**config.mk**
```make
export PLATFORM = asap7
export DESIGN_NAME = flash_read_master_flat
export DESIGN_NICKNAME = d
export VERILOG_FILES = /design/src/rtl/flash_read_master_if.sv /design/src/rtl/flash_read_master.sv /design/src/flat_wrapper.sv
export SDC_FILE = /design/constraint.sdc
export NUM_CORES = 1
export LEC_CHECK = 0
export BUFFER_PORTS_ARGS = -buffer_cell BUFx2_ASAP7_75t_R
export CORE_MARGIN = 1.2
export CORE_UTILIZATION = 52
export CORNER = WC
export DETAILED_ROUTE_END_ITERATION = 10
export PLACE_DENSITY = 0.92
export RECOVER_POWER = 100
export SLEW_MARGIN = 20
export SYNTH_ARGS = -nofsm -noshare
export SYNTH_HDL_FRONTEND = slang
export SYNTH_SLANG_ARGS = --single-unit
```
**constraint.sdc**
```tcl
# times in ps, capacitances in fF
create_clock -name clk -period 510 [get_ports clk]
set_clock_uncertainty 5 [all_clocks]
set_input_delay 76.5 -clock clk [delete_from_list [all_inputs] [get_ports clk]]
set_output_delay 76.5 -clock clk [all_outputs]
set_load 0.5 [all_outputs]
```
**src/rtl/flash_read_master_if.sv**
```systemverilog
// flash_read_master_if: request side and Avalon-MM read side of the flash read master
interface flash_read_master_if #(
  parameter int ADDR_W = 23,
  parameter int DATA_W = 32
);
  logic              req;
  logic [ADDR_W-1:0] req_addr;
  logic              flash_mem_read;
  logic [ADDR_W-1:0] flash_mem_address;
  logic              flash_mem_waitrequest;
  logic              flash_mem_readdatavalid;
  logic [DATA_W-1:0] flash_mem_readdata;
  logic [DATA_W-1:0] rd_data;
  logic              rd_valid;
  logic              busy;
  logic              timeout_err;
  modport master (
    input  req, req_addr, flash_mem_waitrequest, flash_mem_readdatavalid, flash_mem_readdata,
    output flash_mem_read, flash_mem_address, rd_data, rd_valid, busy, timeout_err
  );
  modport slave (
    output req, req_addr, flash_mem_waitrequest, flash_mem_readdatavalid, flash_mem_readdata,
    input  flash_mem_read, flash_mem_address, rd_data, rd_valid, busy, timeout_err
  );
endinterface

```
**src/rtl/flash_read_master.sv**
```systemverilog
// flash_read_master: single-word Avalon-MM read master with a data watchdog
module flash_read_master #(
  parameter int ADDR_W  = 23,
  parameter int DATA_W  = 32,
  parameter int TIMEOUT = 255
) (
  input logic              clk,
  input logic              reset_n,
  flash_read_master_if.master bus
);
  typedef enum logic [1:0] {IDLE, ISSUE, WAIT_DATA} state_t;
  localparam logic [7:0] WD_LAST = 8'(TIMEOUT - 1);
  state_t     state;
  logic [7:0] wd;
  // One read in flight: issue, hold through waitrequest, then wait for data or the watchdog
  always_ff @(posedge clk or negedge reset_n)
    if (!reset_n) begin
      state                 <= IDLE;
      wd                    <= '0;
      bus.flash_mem_read    <= 1'b0;
      bus.flash_mem_address <= '0;
      bus.rd_data           <= '0;
      bus.rd_valid          <= 1'b0;
      bus.busy              <= 1'b0;
      bus.timeout_err       <= 1'b0;
    end else begin
      bus.rd_valid <= 1'b0;
      case (state)
        IDLE: if (bus.req) begin
          state                 <= ISSUE;
          bus.flash_mem_address <= bus.req_addr;
          bus.flash_mem_read    <= 1'b1;
          bus.busy              <= 1'b1;
          bus.timeout_err       <= 1'b0;
        end
        ISSUE: if (!bus.flash_mem_waitrequest) begin
          state              <= WAIT_DATA;
          bus.flash_mem_read <= 1'b0;
          wd                 <= '0;
        end
        WAIT_DATA: if (bus.flash_mem_readdatavalid) begin
          state        <= IDLE;
          bus.rd_data  <= bus.flash_mem_readdata;
          bus.rd_valid <= 1'b1;
          bus.busy     <= 1'b0;
        end else if (wd == WD_LAST) begin
          state           <= IDLE;
          bus.timeout_err <= 1'b1;
          bus.busy        <= 1'b0;
        end else begin
          wd <= wd + 8'd1;
        end
        default: state <= IDLE;
      endcase
    end
endmodule

```
**src/flat_wrapper.sv**
```systemverilog
// flat-port wrapper written by rule: the top's interface ports become plain ports
module flash_read_master_flat 
#(
  parameter int ADDR_W  = 23,
  parameter int DATA_W  = 32,
  parameter int TIMEOUT = 255
)
  (clk, reset_n, bus_req, bus_req_addr, bus_flash_mem_waitrequest, bus_flash_mem_readdatavalid, bus_flash_mem_readdata, bus_flash_mem_read, bus_flash_mem_address, bus_rd_data, bus_rd_valid, bus_busy, bus_timeout_err);
  flash_read_master_if #(.ADDR_W(ADDR_W), .DATA_W(DATA_W)) bus_i ();
  input logic clk;
  input logic reset_n;
  input wire logic [$bits(bus_i.req)-1:0] bus_req;
  input wire logic [$bits(bus_i.req_addr)-1:0] bus_req_addr;
  input wire logic [$bits(bus_i.flash_mem_waitrequest)-1:0] bus_flash_mem_waitrequest;
  input wire logic [$bits(bus_i.flash_mem_readdatavalid)-1:0] bus_flash_mem_readdatavalid;
  input wire logic [$bits(bus_i.flash_mem_readdata)-1:0] bus_flash_mem_readdata;
  output wire logic [$bits(bus_i.flash_mem_read)-1:0] bus_flash_mem_read;
  output wire logic [$bits(bus_i.flash_mem_address)-1:0] bus_flash_mem_address;
  output wire logic [$bits(bus_i.rd_data)-1:0] bus_rd_data;
  output wire logic [$bits(bus_i.rd_valid)-1:0] bus_rd_valid;
  output wire logic [$bits(bus_i.busy)-1:0] bus_busy;
  output wire logic [$bits(bus_i.timeout_err)-1:0] bus_timeout_err;
  assign bus_i.req = bus_req;
  assign bus_i.req_addr = bus_req_addr;
  assign bus_i.flash_mem_waitrequest = bus_flash_mem_waitrequest;
  assign bus_i.flash_mem_readdatavalid = bus_flash_mem_readdatavalid;
  assign bus_i.flash_mem_readdata = bus_flash_mem_readdata;
  assign bus_flash_mem_read = bus_i.flash_mem_read;
  assign bus_flash_mem_address = bus_i.flash_mem_address;
  assign bus_rd_data = bus_i.rd_data;
  assign bus_rd_valid = bus_i.rd_valid;
  assign bus_busy = bus_i.busy;
  assign bus_timeout_err = bus_i.timeout_err;
  flash_read_master #(.ADDR_W(ADDR_W), .DATA_W(DATA_W), .TIMEOUT(TIMEOUT)) u_core (.clk(clk), .reset_n(reset_n), .bus(bus_i));
endmodule
```
==> flow_metrics.tcl, run 1 <==
set metrics [dict create \
    clk_path_buf_depth 2 \
    ios 119 \
    min_period_ps 446 \
    synthTopCellsByArea "DFFASRHQNx1, AO21x1, INVx1" \
    grt_pass1_vias 3527 \
    crit_path_frequent_cell "BUFx2" \
    finalSetupViolCount 0 \
    fin_nets 609 \
    min_to "u_core.bus.flash_mem_address[20]" \
    vias 3592 \
    slew_headroom 0.132 \
    vdd_ir_drop_max_mv 2.82 \
    grt_usage 0.0913 \
    cts_sinks 69 \
    worstHoldStart "bus_req_addr[20]" \
    m3_usage 0.182 \
    fmax_mhz 2240 \
    antenna_cells 0 \
    fp.dieW_um 11.8 \
    crit_path_max_incr_delay_ps 147 \
    hold_viol_final 0 \
    critPathBufInv 2 \
    num_rows 34 \
    arrival_ps 511 \
    hpwlAfterDp_um 760 \
    yosys.cell_count.top_type "INVx1" \
    postSynthCellCount 320 \
    grt-busiest-layer "M2" \
    synthTopCellsByCount "INVx1, DFFASRHQNx1, AO21x1, NOR2x1, AND2x2" \
    cts.clk_slew.worst_paths_ps 58 \
    syn2layout_area_growth_pct 38.3 \
    routed_wl_um 1040 \
    cts_tree "done" \
    r2r-end "u_core.bus.flash_mem_address[14]" \
    first_iter_violations 106 \
    postRouteAntennaNets 0 \
    drive_above_1_share 0.399 \
    r2r_setup_slack_ps 64 \
    min_period_over_period 0.875 \
    startpoint "u_core.state[0]" \
    htree_levels 3 \
    firstDrtPassIters 4 \
    use_m2 0.196 \
    worstPathCellList "AND2x2 -> NAND2x1 -> BUFx2 -> BUFx2 -> AO21x1" \
    seq_area_frac_synth 0.571 \
    grt_overflow 0 \
    hold_path_depth 3 \
    end_kind "register" \
    final_area_um2 63.4 \
    drc 0 \
    worst_ep_required_time_ps 575 \
    yosys_warnings 1 \
    r2r_cells 5 \
    insertion_delay_ps 96 \
    die_area_um2 139 \
    synth-seq-cells 69 \
    hp-class "primary input to register" \
    via_per_inst 5.77 \
    wl_per_cell_um 1.66 \
    place.gp.congestion 0.547 \
    synth_top_area_cell "DFFASRHQNx1" \
    path_class "register to register" \
    cp_max_fo 12 \
    io_buffers 118 \
    slew_viol_final 0 \
    cts_buffers 9 \
    async_flop_share 1.00 \
    rsz0062_at_grt "false" \
    placed_area_um2 58.9 \
    r2r-start "u_core.state[0]" \
    cap_violations 0 \
    max_slew.worst_pin.slew_ps 278 \
    syn_area_um2 45.8 \
    grt_max_degree 42 \
    initial_core_util 0.534 \
    status "finished clean" \
    cp-start-kind "register" \
    dieHeight_um 11.8 \
    p_leak_nw 592 \
    p_per_area_nw_per_um2 8740 \
    avgSynthCellArea_um2 0.143 \
    synth_top_flop_cell "DFFASRHQNx1" \
    m4_usage 0.0321 \
    synth_top_area_share 0.571 \
    grt_pass1_wl_um 1640 \
    yosysUniqueCellTypes 27 \
    crit_family "flip-flops" \
    cts-root-buf "BUFx2" \
    cts_setup_buffers 0 \
    fp.coreArea_um2 85.8 \
    tns_ps 0 \
    worst_path_max_delay_cell "DFFASRHQNx1" \
]
[per-stage QoR]
step                hold slack, ps  power (mW)  worst slack (ps)  std cells  utilization
floorplan                     43.3       0.383               105        388            -
global placement              94.6       0.460              90.1        567        0.687
detailed placement            94.8       0.466              82.8        567        0.687
CTS                         0.0817       0.553              80.8        617        0.735
global route                  11.3       0.577              48.7        622        0.739
finish                        18.9       0.554              63.6        622        0.739
[cell families after synthesis]
kind of cell / after synthesis / synth area share
buffers and inverters: 87 / 0.0970
AND/OR/NAND/NOR: 85 / 0.166
flip-flops: 69 / 0.571
AO/OA/AOI/OAI: 77 / 0.161
other: 1 / 0.000955
XOR/XNOR: 1 / 0.00350
[registers in the layout, indices dropped and copies added, names as in the netlist]
signal                        cells
u_core.bus.rd_data               32
u_core.bus.flash_mem_address     23
u_core.wd                         8
u_core.state                      2
u_core.bus.busy                   1
u_core.bus.flash_mem_read         1
u_core.bus.rd_valid               1
u_core.bus.timeout_err            1
[layout by cell type (no fill, tap or decap), types with 3 or more instances in the layout]
cell,count
OA21x2,6
AND3x1,10
AND2x2,24
DFFASRHQNx1,69
OR4x1,3
INVx1,72
OR3x1,3
NOR2x1,36
BUFx2,171
TIEHIx1,69
AO32x1,3
AO21x1,61
[final cells by class]
cell class / count / area [µm²]
tap: 68 / 1.98
tie: 69 / 3.02
clock inverter: 3 / 0.292
clock buffer: 13 / 1.41
fill: 382 / 22.4
inverter: 73 / 3.22
timing repair buffer: 164 / 12.1
multi-input combinational: 163 / 15.2
sequential: 69 / 26.2
[worst max-delay path by stage]
stage	to	cells after the start	slack, ps
after CTS	u_core.bus.flash_mem_address[16]	3	81
after global routing	u_core.bus.flash_mem_address[9]	5	49
after detailed placement	u_core.bus.flash_mem_address[19]	3	83
after global placement	u_core.bus.flash_mem_address[19]	3	90
after floorplan	u_core.wd[6]	5	105
final	u_core.bus.flash_mem_address[14]	5	64
[power breakdown]
part	switching, mW	internal (mW)	total [mW]
Sequential	0.0339	0.199	0.233
Clock	0.0452	0.0398	0.0850
Combinational	0.105	0.131	0.236
Total	0.184	0.370	0.554
[worst min-delay path, cell delays in order]
cell,delay [ps]
BUFx2,23
AND2x2,29
AO21x1,26
[repair_timing]
item	4_1_cts	5_1_grt
gates resized for setup	0	0
hold buffers	34	3
endpoints found under the hold margin	59	3
setup endpoints to repair	0	0
[per-layer routing]
layer	part of all wire	vias to the layer above	wire length (µm)
M5	0.060	2	62
M1	-	1383	-
M3	0.49	279	502
M2	0.32	1853	336
M6	0	0	0
M7	0	-	0
M4	0.13	75	134
Power figures use the tool's default switching activity.
==> inputs of run 2 (changes only) <==
SLEW_MARGIN = 10   (was 20)
clock period = 475 ps   (was 510 ps; I/O delays follow)
==> flow_metrics.tcl, run 2 (synthesis gave the netlist of run 1 again) <==
set metrics [dict create \
    cp_max_fo 65 \
    grt_pass1_wl_um 1650 \
    p_seq_frac 0.433 \
    min_period_over_period 0.876 \
    num_rows 34 \
    drive_above_1_share 0.393 \
    cts-root-buf "BUFx2" \
    fmax_mhz 2400 \
    fin_nets 604 \
    vias 3649 \
    hpwlAfterDp_um 743 \
    finalSetupViolCount 0 \
    hp-class "primary input to register" \
    status "finished clean" \
    die_area_um2 139 \
    switching_share 0.338 \
    final_cell_mix "BUFx2, INVx1, DFFASRHQNx1, TIEHIx1, AO21x1" \
    first_iter_violations 72 \
    pwr-share-comb 0.431 \
    p_per_area_nw_per_um2 9250 \
    tns_ps 0 \
    initial_core_util 0.534 \
    rsz0062_at_grt "false" \
    cp-start-kind "register" \
    io_buffers 118 \
    routed_wl_um 1020 \
    drc 0 \
    syn2layout_area_growth_pct 36.7 \
    fp.dieW_um 11.8 \
    slew_viol_final 0 \
    seqCellArea_um2 26.2 \
    insertion_delay_ps 96 \
    multiInputGateArea_um2 15.2 \
    cts_tree "done" \
    cts_sinks 69 \
    place_inst 566 \
    htree_levels 3 \
    p_sw_mw 0.196 \
    vdd_ir_drop_max_mv 3.25 \
    grt_usage 0.0927 \
    fp.coreArea_um2 85.8 \
    postRouteAntennaNets 0 \
    arrival_ps 479 \
    min_period_ps 416 \
    path_class "register to register" \
    grt_overflow 0 \
    ios 119 \
    n_fill_cell 364 \
    largest-register "u_core.bus.rd_data" \
    grt_pass1_vias 3469 \
    p_leak_nw 574 \
    max_slew.worst_pin.slew_ps 280 \
    largestRegisters "u_core.bus.rd_data (32), u_core.bus.flash_mem_address (23), u_core.wd (8)" \
    hold_viol_final 0 \
    end_kind "register" \
    antenna_cells 0 \
    p_int_mw 0.383 \
    firstDrtPassIters 2 \
    place.gp.congestion 0.526 \
    cts_setup_buffers 0 \
    final_common_cell "BUFx2" \
    instances_no_fill 617 \
    via_per_inst 5.91 \
    clkPwrFrac 0.136 \
    wl_per_cell_um 1.65 \
    clk_path_buf_depth 2 \
    slew_headroom 0.126 \
    grt_max_degree 66 \
    cts_buffers 9 \
    dieHeight_um 11.8 \
    cap_violations 0 \
    largest_reg_flops 32 \
    cts.clk_slew.worst_paths_ps 56 \
    ctsResizeCount 0 \
    worst_ep_required_time_ps 538 \
]
run 2: cell types whose count changed in the layout (fill, tap and decap cells not counted), sizes merged:
cell | previous run | this run
BUF | 177 | 170
INV | 76 | 78
run 2: metal layers:
metal	part of all wire	vias up	routed length [µm]	global-route usage
M3	0.49	308	493	0.187
M6	0	0	0	0
M7	0	-	0	0
M2	0.32	1905	323	0.197
M4	0.15	63	148	0.0394
M5	0.049	0	50	0.0326
M1	-	1373	-	-
run 2: metrics by stage:
step / power (mW) / setup slack [ps] / hold WS (ps) / utilization / cell area [µm²]
after CTS: 0.581 / 67.4 / 10.8 / 0.732 / 62.8
after detailed placement: 0.500 / 76.1 / 96.8 / 0.686 / 58.8
final: 0.579 / 58.9 / 14.1 / 0.730 / 62.6
after global routing: 0.604 / 51.2 / 3.64 / 0.730 / 62.6
after floorplan: 0.411 / 70.4 / 38.0 / - / 48.8
after global placement: 0.494 / 82.5 / 97.3 / 0.686 / 58.8
run 2: worst paths after layout:
| check | startpoint | to | slack (ps) | cells past startpoint |
|---|---|---|---|---|
| setup / recovery | u_core.state[1] | u_core.bus.rd_data[23] | 59 | 4 |
| hold / removal | bus_req_addr[18] | u_core.bus.flash_mem_address[18] | 14 | 3 |
| setup reg to reg | u_core.state[1] | u_core.bus.rd_data[23] | 59 | 4 |
| hold reg to reg | u_core.bus.flash_mem_address[18] | u_core.bus.flash_mem_address[18] | 96 | 2 |
| max in group asynchronous | reset_n | u_core.bus.flash_mem_address[3] | 208 | 3 |
| min in group asynchronous | reset_n | u_core.bus.rd_data[25] | 38 | 2 |
run 2: power groups by stage:
| stage | logic, mW | registers (mW) | clock network [mW] |
|---|---|---|---|
| after detailed placement | 0.246 | 0.254 | 0 |
| final | 0.250 | 0.251 | 0.0789 |
| after global routing | 0.266 | 0.254 | 0.0843 |
| after floorplan | 0.164 | 0.247 | 0 |
| after CTS | 0.251 | 0.250 | 0.0799 |
| after global placement | 0.241 | 0.253 | 0 |
run 2: cell type report:
cell class / instances / area share
sequential: 69 / 0.418
clock buffer: 11 / 0.0161
tie: 69 / 0.0482
inverter: 73 / 0.0514
tap: 68 / 0.0317
timing repair buffer: 159 / 0.186
multi-input combinational: 163 / 0.242
clock inverter: 5 / 0.00652
run 2: worst max-delay path, cell delays in order, from the launching register on:
cell and delay (ps):
DFFASRHQNx1 144, INVx3 42, AND3x1 48, BUFx6f 77
AO21x1 55
run 2: what timing repair did:
action,CTS,global route
hold endpoints to repair,75,0
endpoints found under the setup margin,0,0
hold buffers,35,0
==> inputs of run 3 (changes only) <==
PLACE_DENSITY = 0.82   (was 0.92)
==> flow_metrics.tcl, run 3 (synthesis gave the netlist of run 1 again) <==
set metrics [dict create \
    ctsResizeCount 0 \
    via_per_inst 5.77 \
    largestRegisters "u_core.bus.rd_data (32), u_core.bus.flash_mem_address (23), u_core.wd (8)" \
    min_period_ps 418 \
    wl_m2_um 335 \
    post-route-util 0.729 \
    grt_usage 0.0903 \
    r2r_setup_slack_ps 57 \
    initial_core_util 0.534 \
    grt_max_degree 70 \
    slew_viol_final 70 \
    htree_levels 3 \
    instances_no_fill 617 \
    io_buffers 118 \
    hold_viol_final 0 \
    drive_above_1_share 0.393 \
    route.m3.wl_um 462 \
    largest-register "u_core.bus.rd_data" \
    hold_buffers 34 \
    p_sw_mw 0.195 \
    hpwlAfterDp_um 717 \
    p_int_mw 0.379 \
    max_slew.worst_pin.slew_ps 468 \
    clk_path_buf_depth 2 \
    wl_per_cell_um 1.63 \
    vias 3559 \
    grt_pass1_vias 3443 \
    routed_wl_um 1010 \
    min_period_over_period 0.879 \
    clkPwrFrac 0.131 \
    cts_tree "done" \
    path_class "register to register" \
    place_inst 567 \
    insertion_delay_ps 97 \
    num_rows 34 \
    violations "slew limit" \
    die_area_um2 139 \
    dieHeight_um 11.8 \
    hp-class "primary input to register" \
    status "complete, but fails checks" \
    layout_setup_ws_ps 57.3 \
    firstDrtPassIters 4 \
    route.m4.wl_um 139 \
    finalSetupViolCount 0 \
    grt_overflow 0 \
    cp-start-kind "register" \
    p_leak_nw 571 \
    ios 119 \
    cts-root-buf "BUFx2" \
    end_kind "register" \
    cts_buffers 9 \
    p_seq_frac 0.435 \
    cap_violations 0 \
    cts_setup_buffers 0 \
    cts_sinks 69 \
    fp.dieW_um 11.8 \
    grt_pass1_wl_um 1620 \
    final_cell_mix "BUFx2, INVx1, DFFASRHQNx1, TIEHIx1, AO21x1" \
    fmax_mhz 2390 \
    drc 0 \
    tns_ps 0 \
    arrival_ps 481 \
    final_common_cell "BUFx2" \
    p_per_area_nw_per_um2 9190 \
    syn2layout_area_growth_pct 36.4 \
    worst_ep_required_time_ps 538 \
    postRouteAntennaNets 0 \
    largest_reg_flops 32 \
    place.gp.congestion 0.535 \
    antenna_cells 0 \
    holdWs_ps 11.5 \
    pwr-share-comb 0.433 \
    slew_headroom -0.463 \
    first_iter_violations 124 \
    switching_share 0.339 \
    cts.clk_slew.worst_paths_ps 59 \
    rsz0062_at_grt "false" \
    vdd_ir_drop_max_mv 3.49 \
    fin_nets 604 \
    fp.coreArea_um2 85.8 \
    pre_cts_slack_ps 73.2 \
    cp_max_fo 46 \
]
## run 3: cell types whose count changed in the layout (fill, tap and decap cells not counted)
cell / delta
INVx5: +1
INVx3: -2
BUFx2: +1
BUFx6f: -1
INVx4: +2
BUFx5: +1
BUFx8: -1
INVx6: -1
## run 3: path summary, 6_finish.rpt
| check | endpoint | start | cells past startpoint |
|---|---|---|---|
| hold reg to reg | u_core.bus.flash_mem_address[20] | u_core.bus.flash_mem_address[20] | 2 |
| hold / removal | u_core.bus.flash_mem_address[21] | bus_req_addr[21] | 3 |
| min in group asynchronous | u_core.bus.flash_mem_address[8] | reset_n | 2 |
| setup reg to reg | u_core.bus.rd_data[23] | u_core.state[1] | 4 |
| setup / recovery | u_core.bus.rd_data[23] | u_core.state[1] | 4 |
| max in group asynchronous | u_core.wd[3] | reset_n | 2 |
## run 3: metrics by stage
step | instance area [µm²] | total power [mW]
2_1_floorplan | 48.8 | 0.411
3_3_place_gp | 58.8 | 0.495
3_5_place_dp | 58.8 | 0.500
4_1_cts | 62.7 | 0.578
5_1_grt | 62.5 | 0.600
6_report | 62.5 | 0.575
## run 3: layout make-up
| type | count | area (µm²) |
|---|---|---|
| flip-flops and latches | 69 | 26.2 |
| well taps | 68 | 1.98 |
| clock inverters | 5 | 0.423 |
| tie cells | 69 | 3.02 |
| repair buffers | 159 | 11.6 |
| multi-input cells | 163 | 15.2 |
| inverters | 73 | 3.22 |
| fillers | 410 | 23.2 |
| clock buffers | 11 | 0.904 |
## run 3: power groups by stage
| stage | clock, mW | sequential (mW) | combinational (mW) |
|---|---|---|---|
| after CTS | 0.0767 | 0.250 | 0.252 |
| after global placement | 0 | 0.253 | 0.242 |
| after global routing | 0.0816 | 0.254 | 0.265 |
| after floorplan | 0 | 0.247 | 0.164 |
| final | 0.0755 | 0.250 | 0.249 |
| after detailed placement | 0 | 0.253 | 0.247 |
## run 3: layer usage
layer,vias to the layer above,track usage,share of wire
M7,-,0,0
M6,0,0,0
M5,0,0.0451,0.070
M4,66,0.0443,0.14
M3,267,0.168,0.46
M2,1853,0.192,0.33
M1,1373,-,-
## run 3: worst max-delay path: stages, from the launching register on
cell,delay (ps)
DFFASRHQNx1,144
INVx3,44
AND3x1,49
BUFx5,79
AO21x1,51
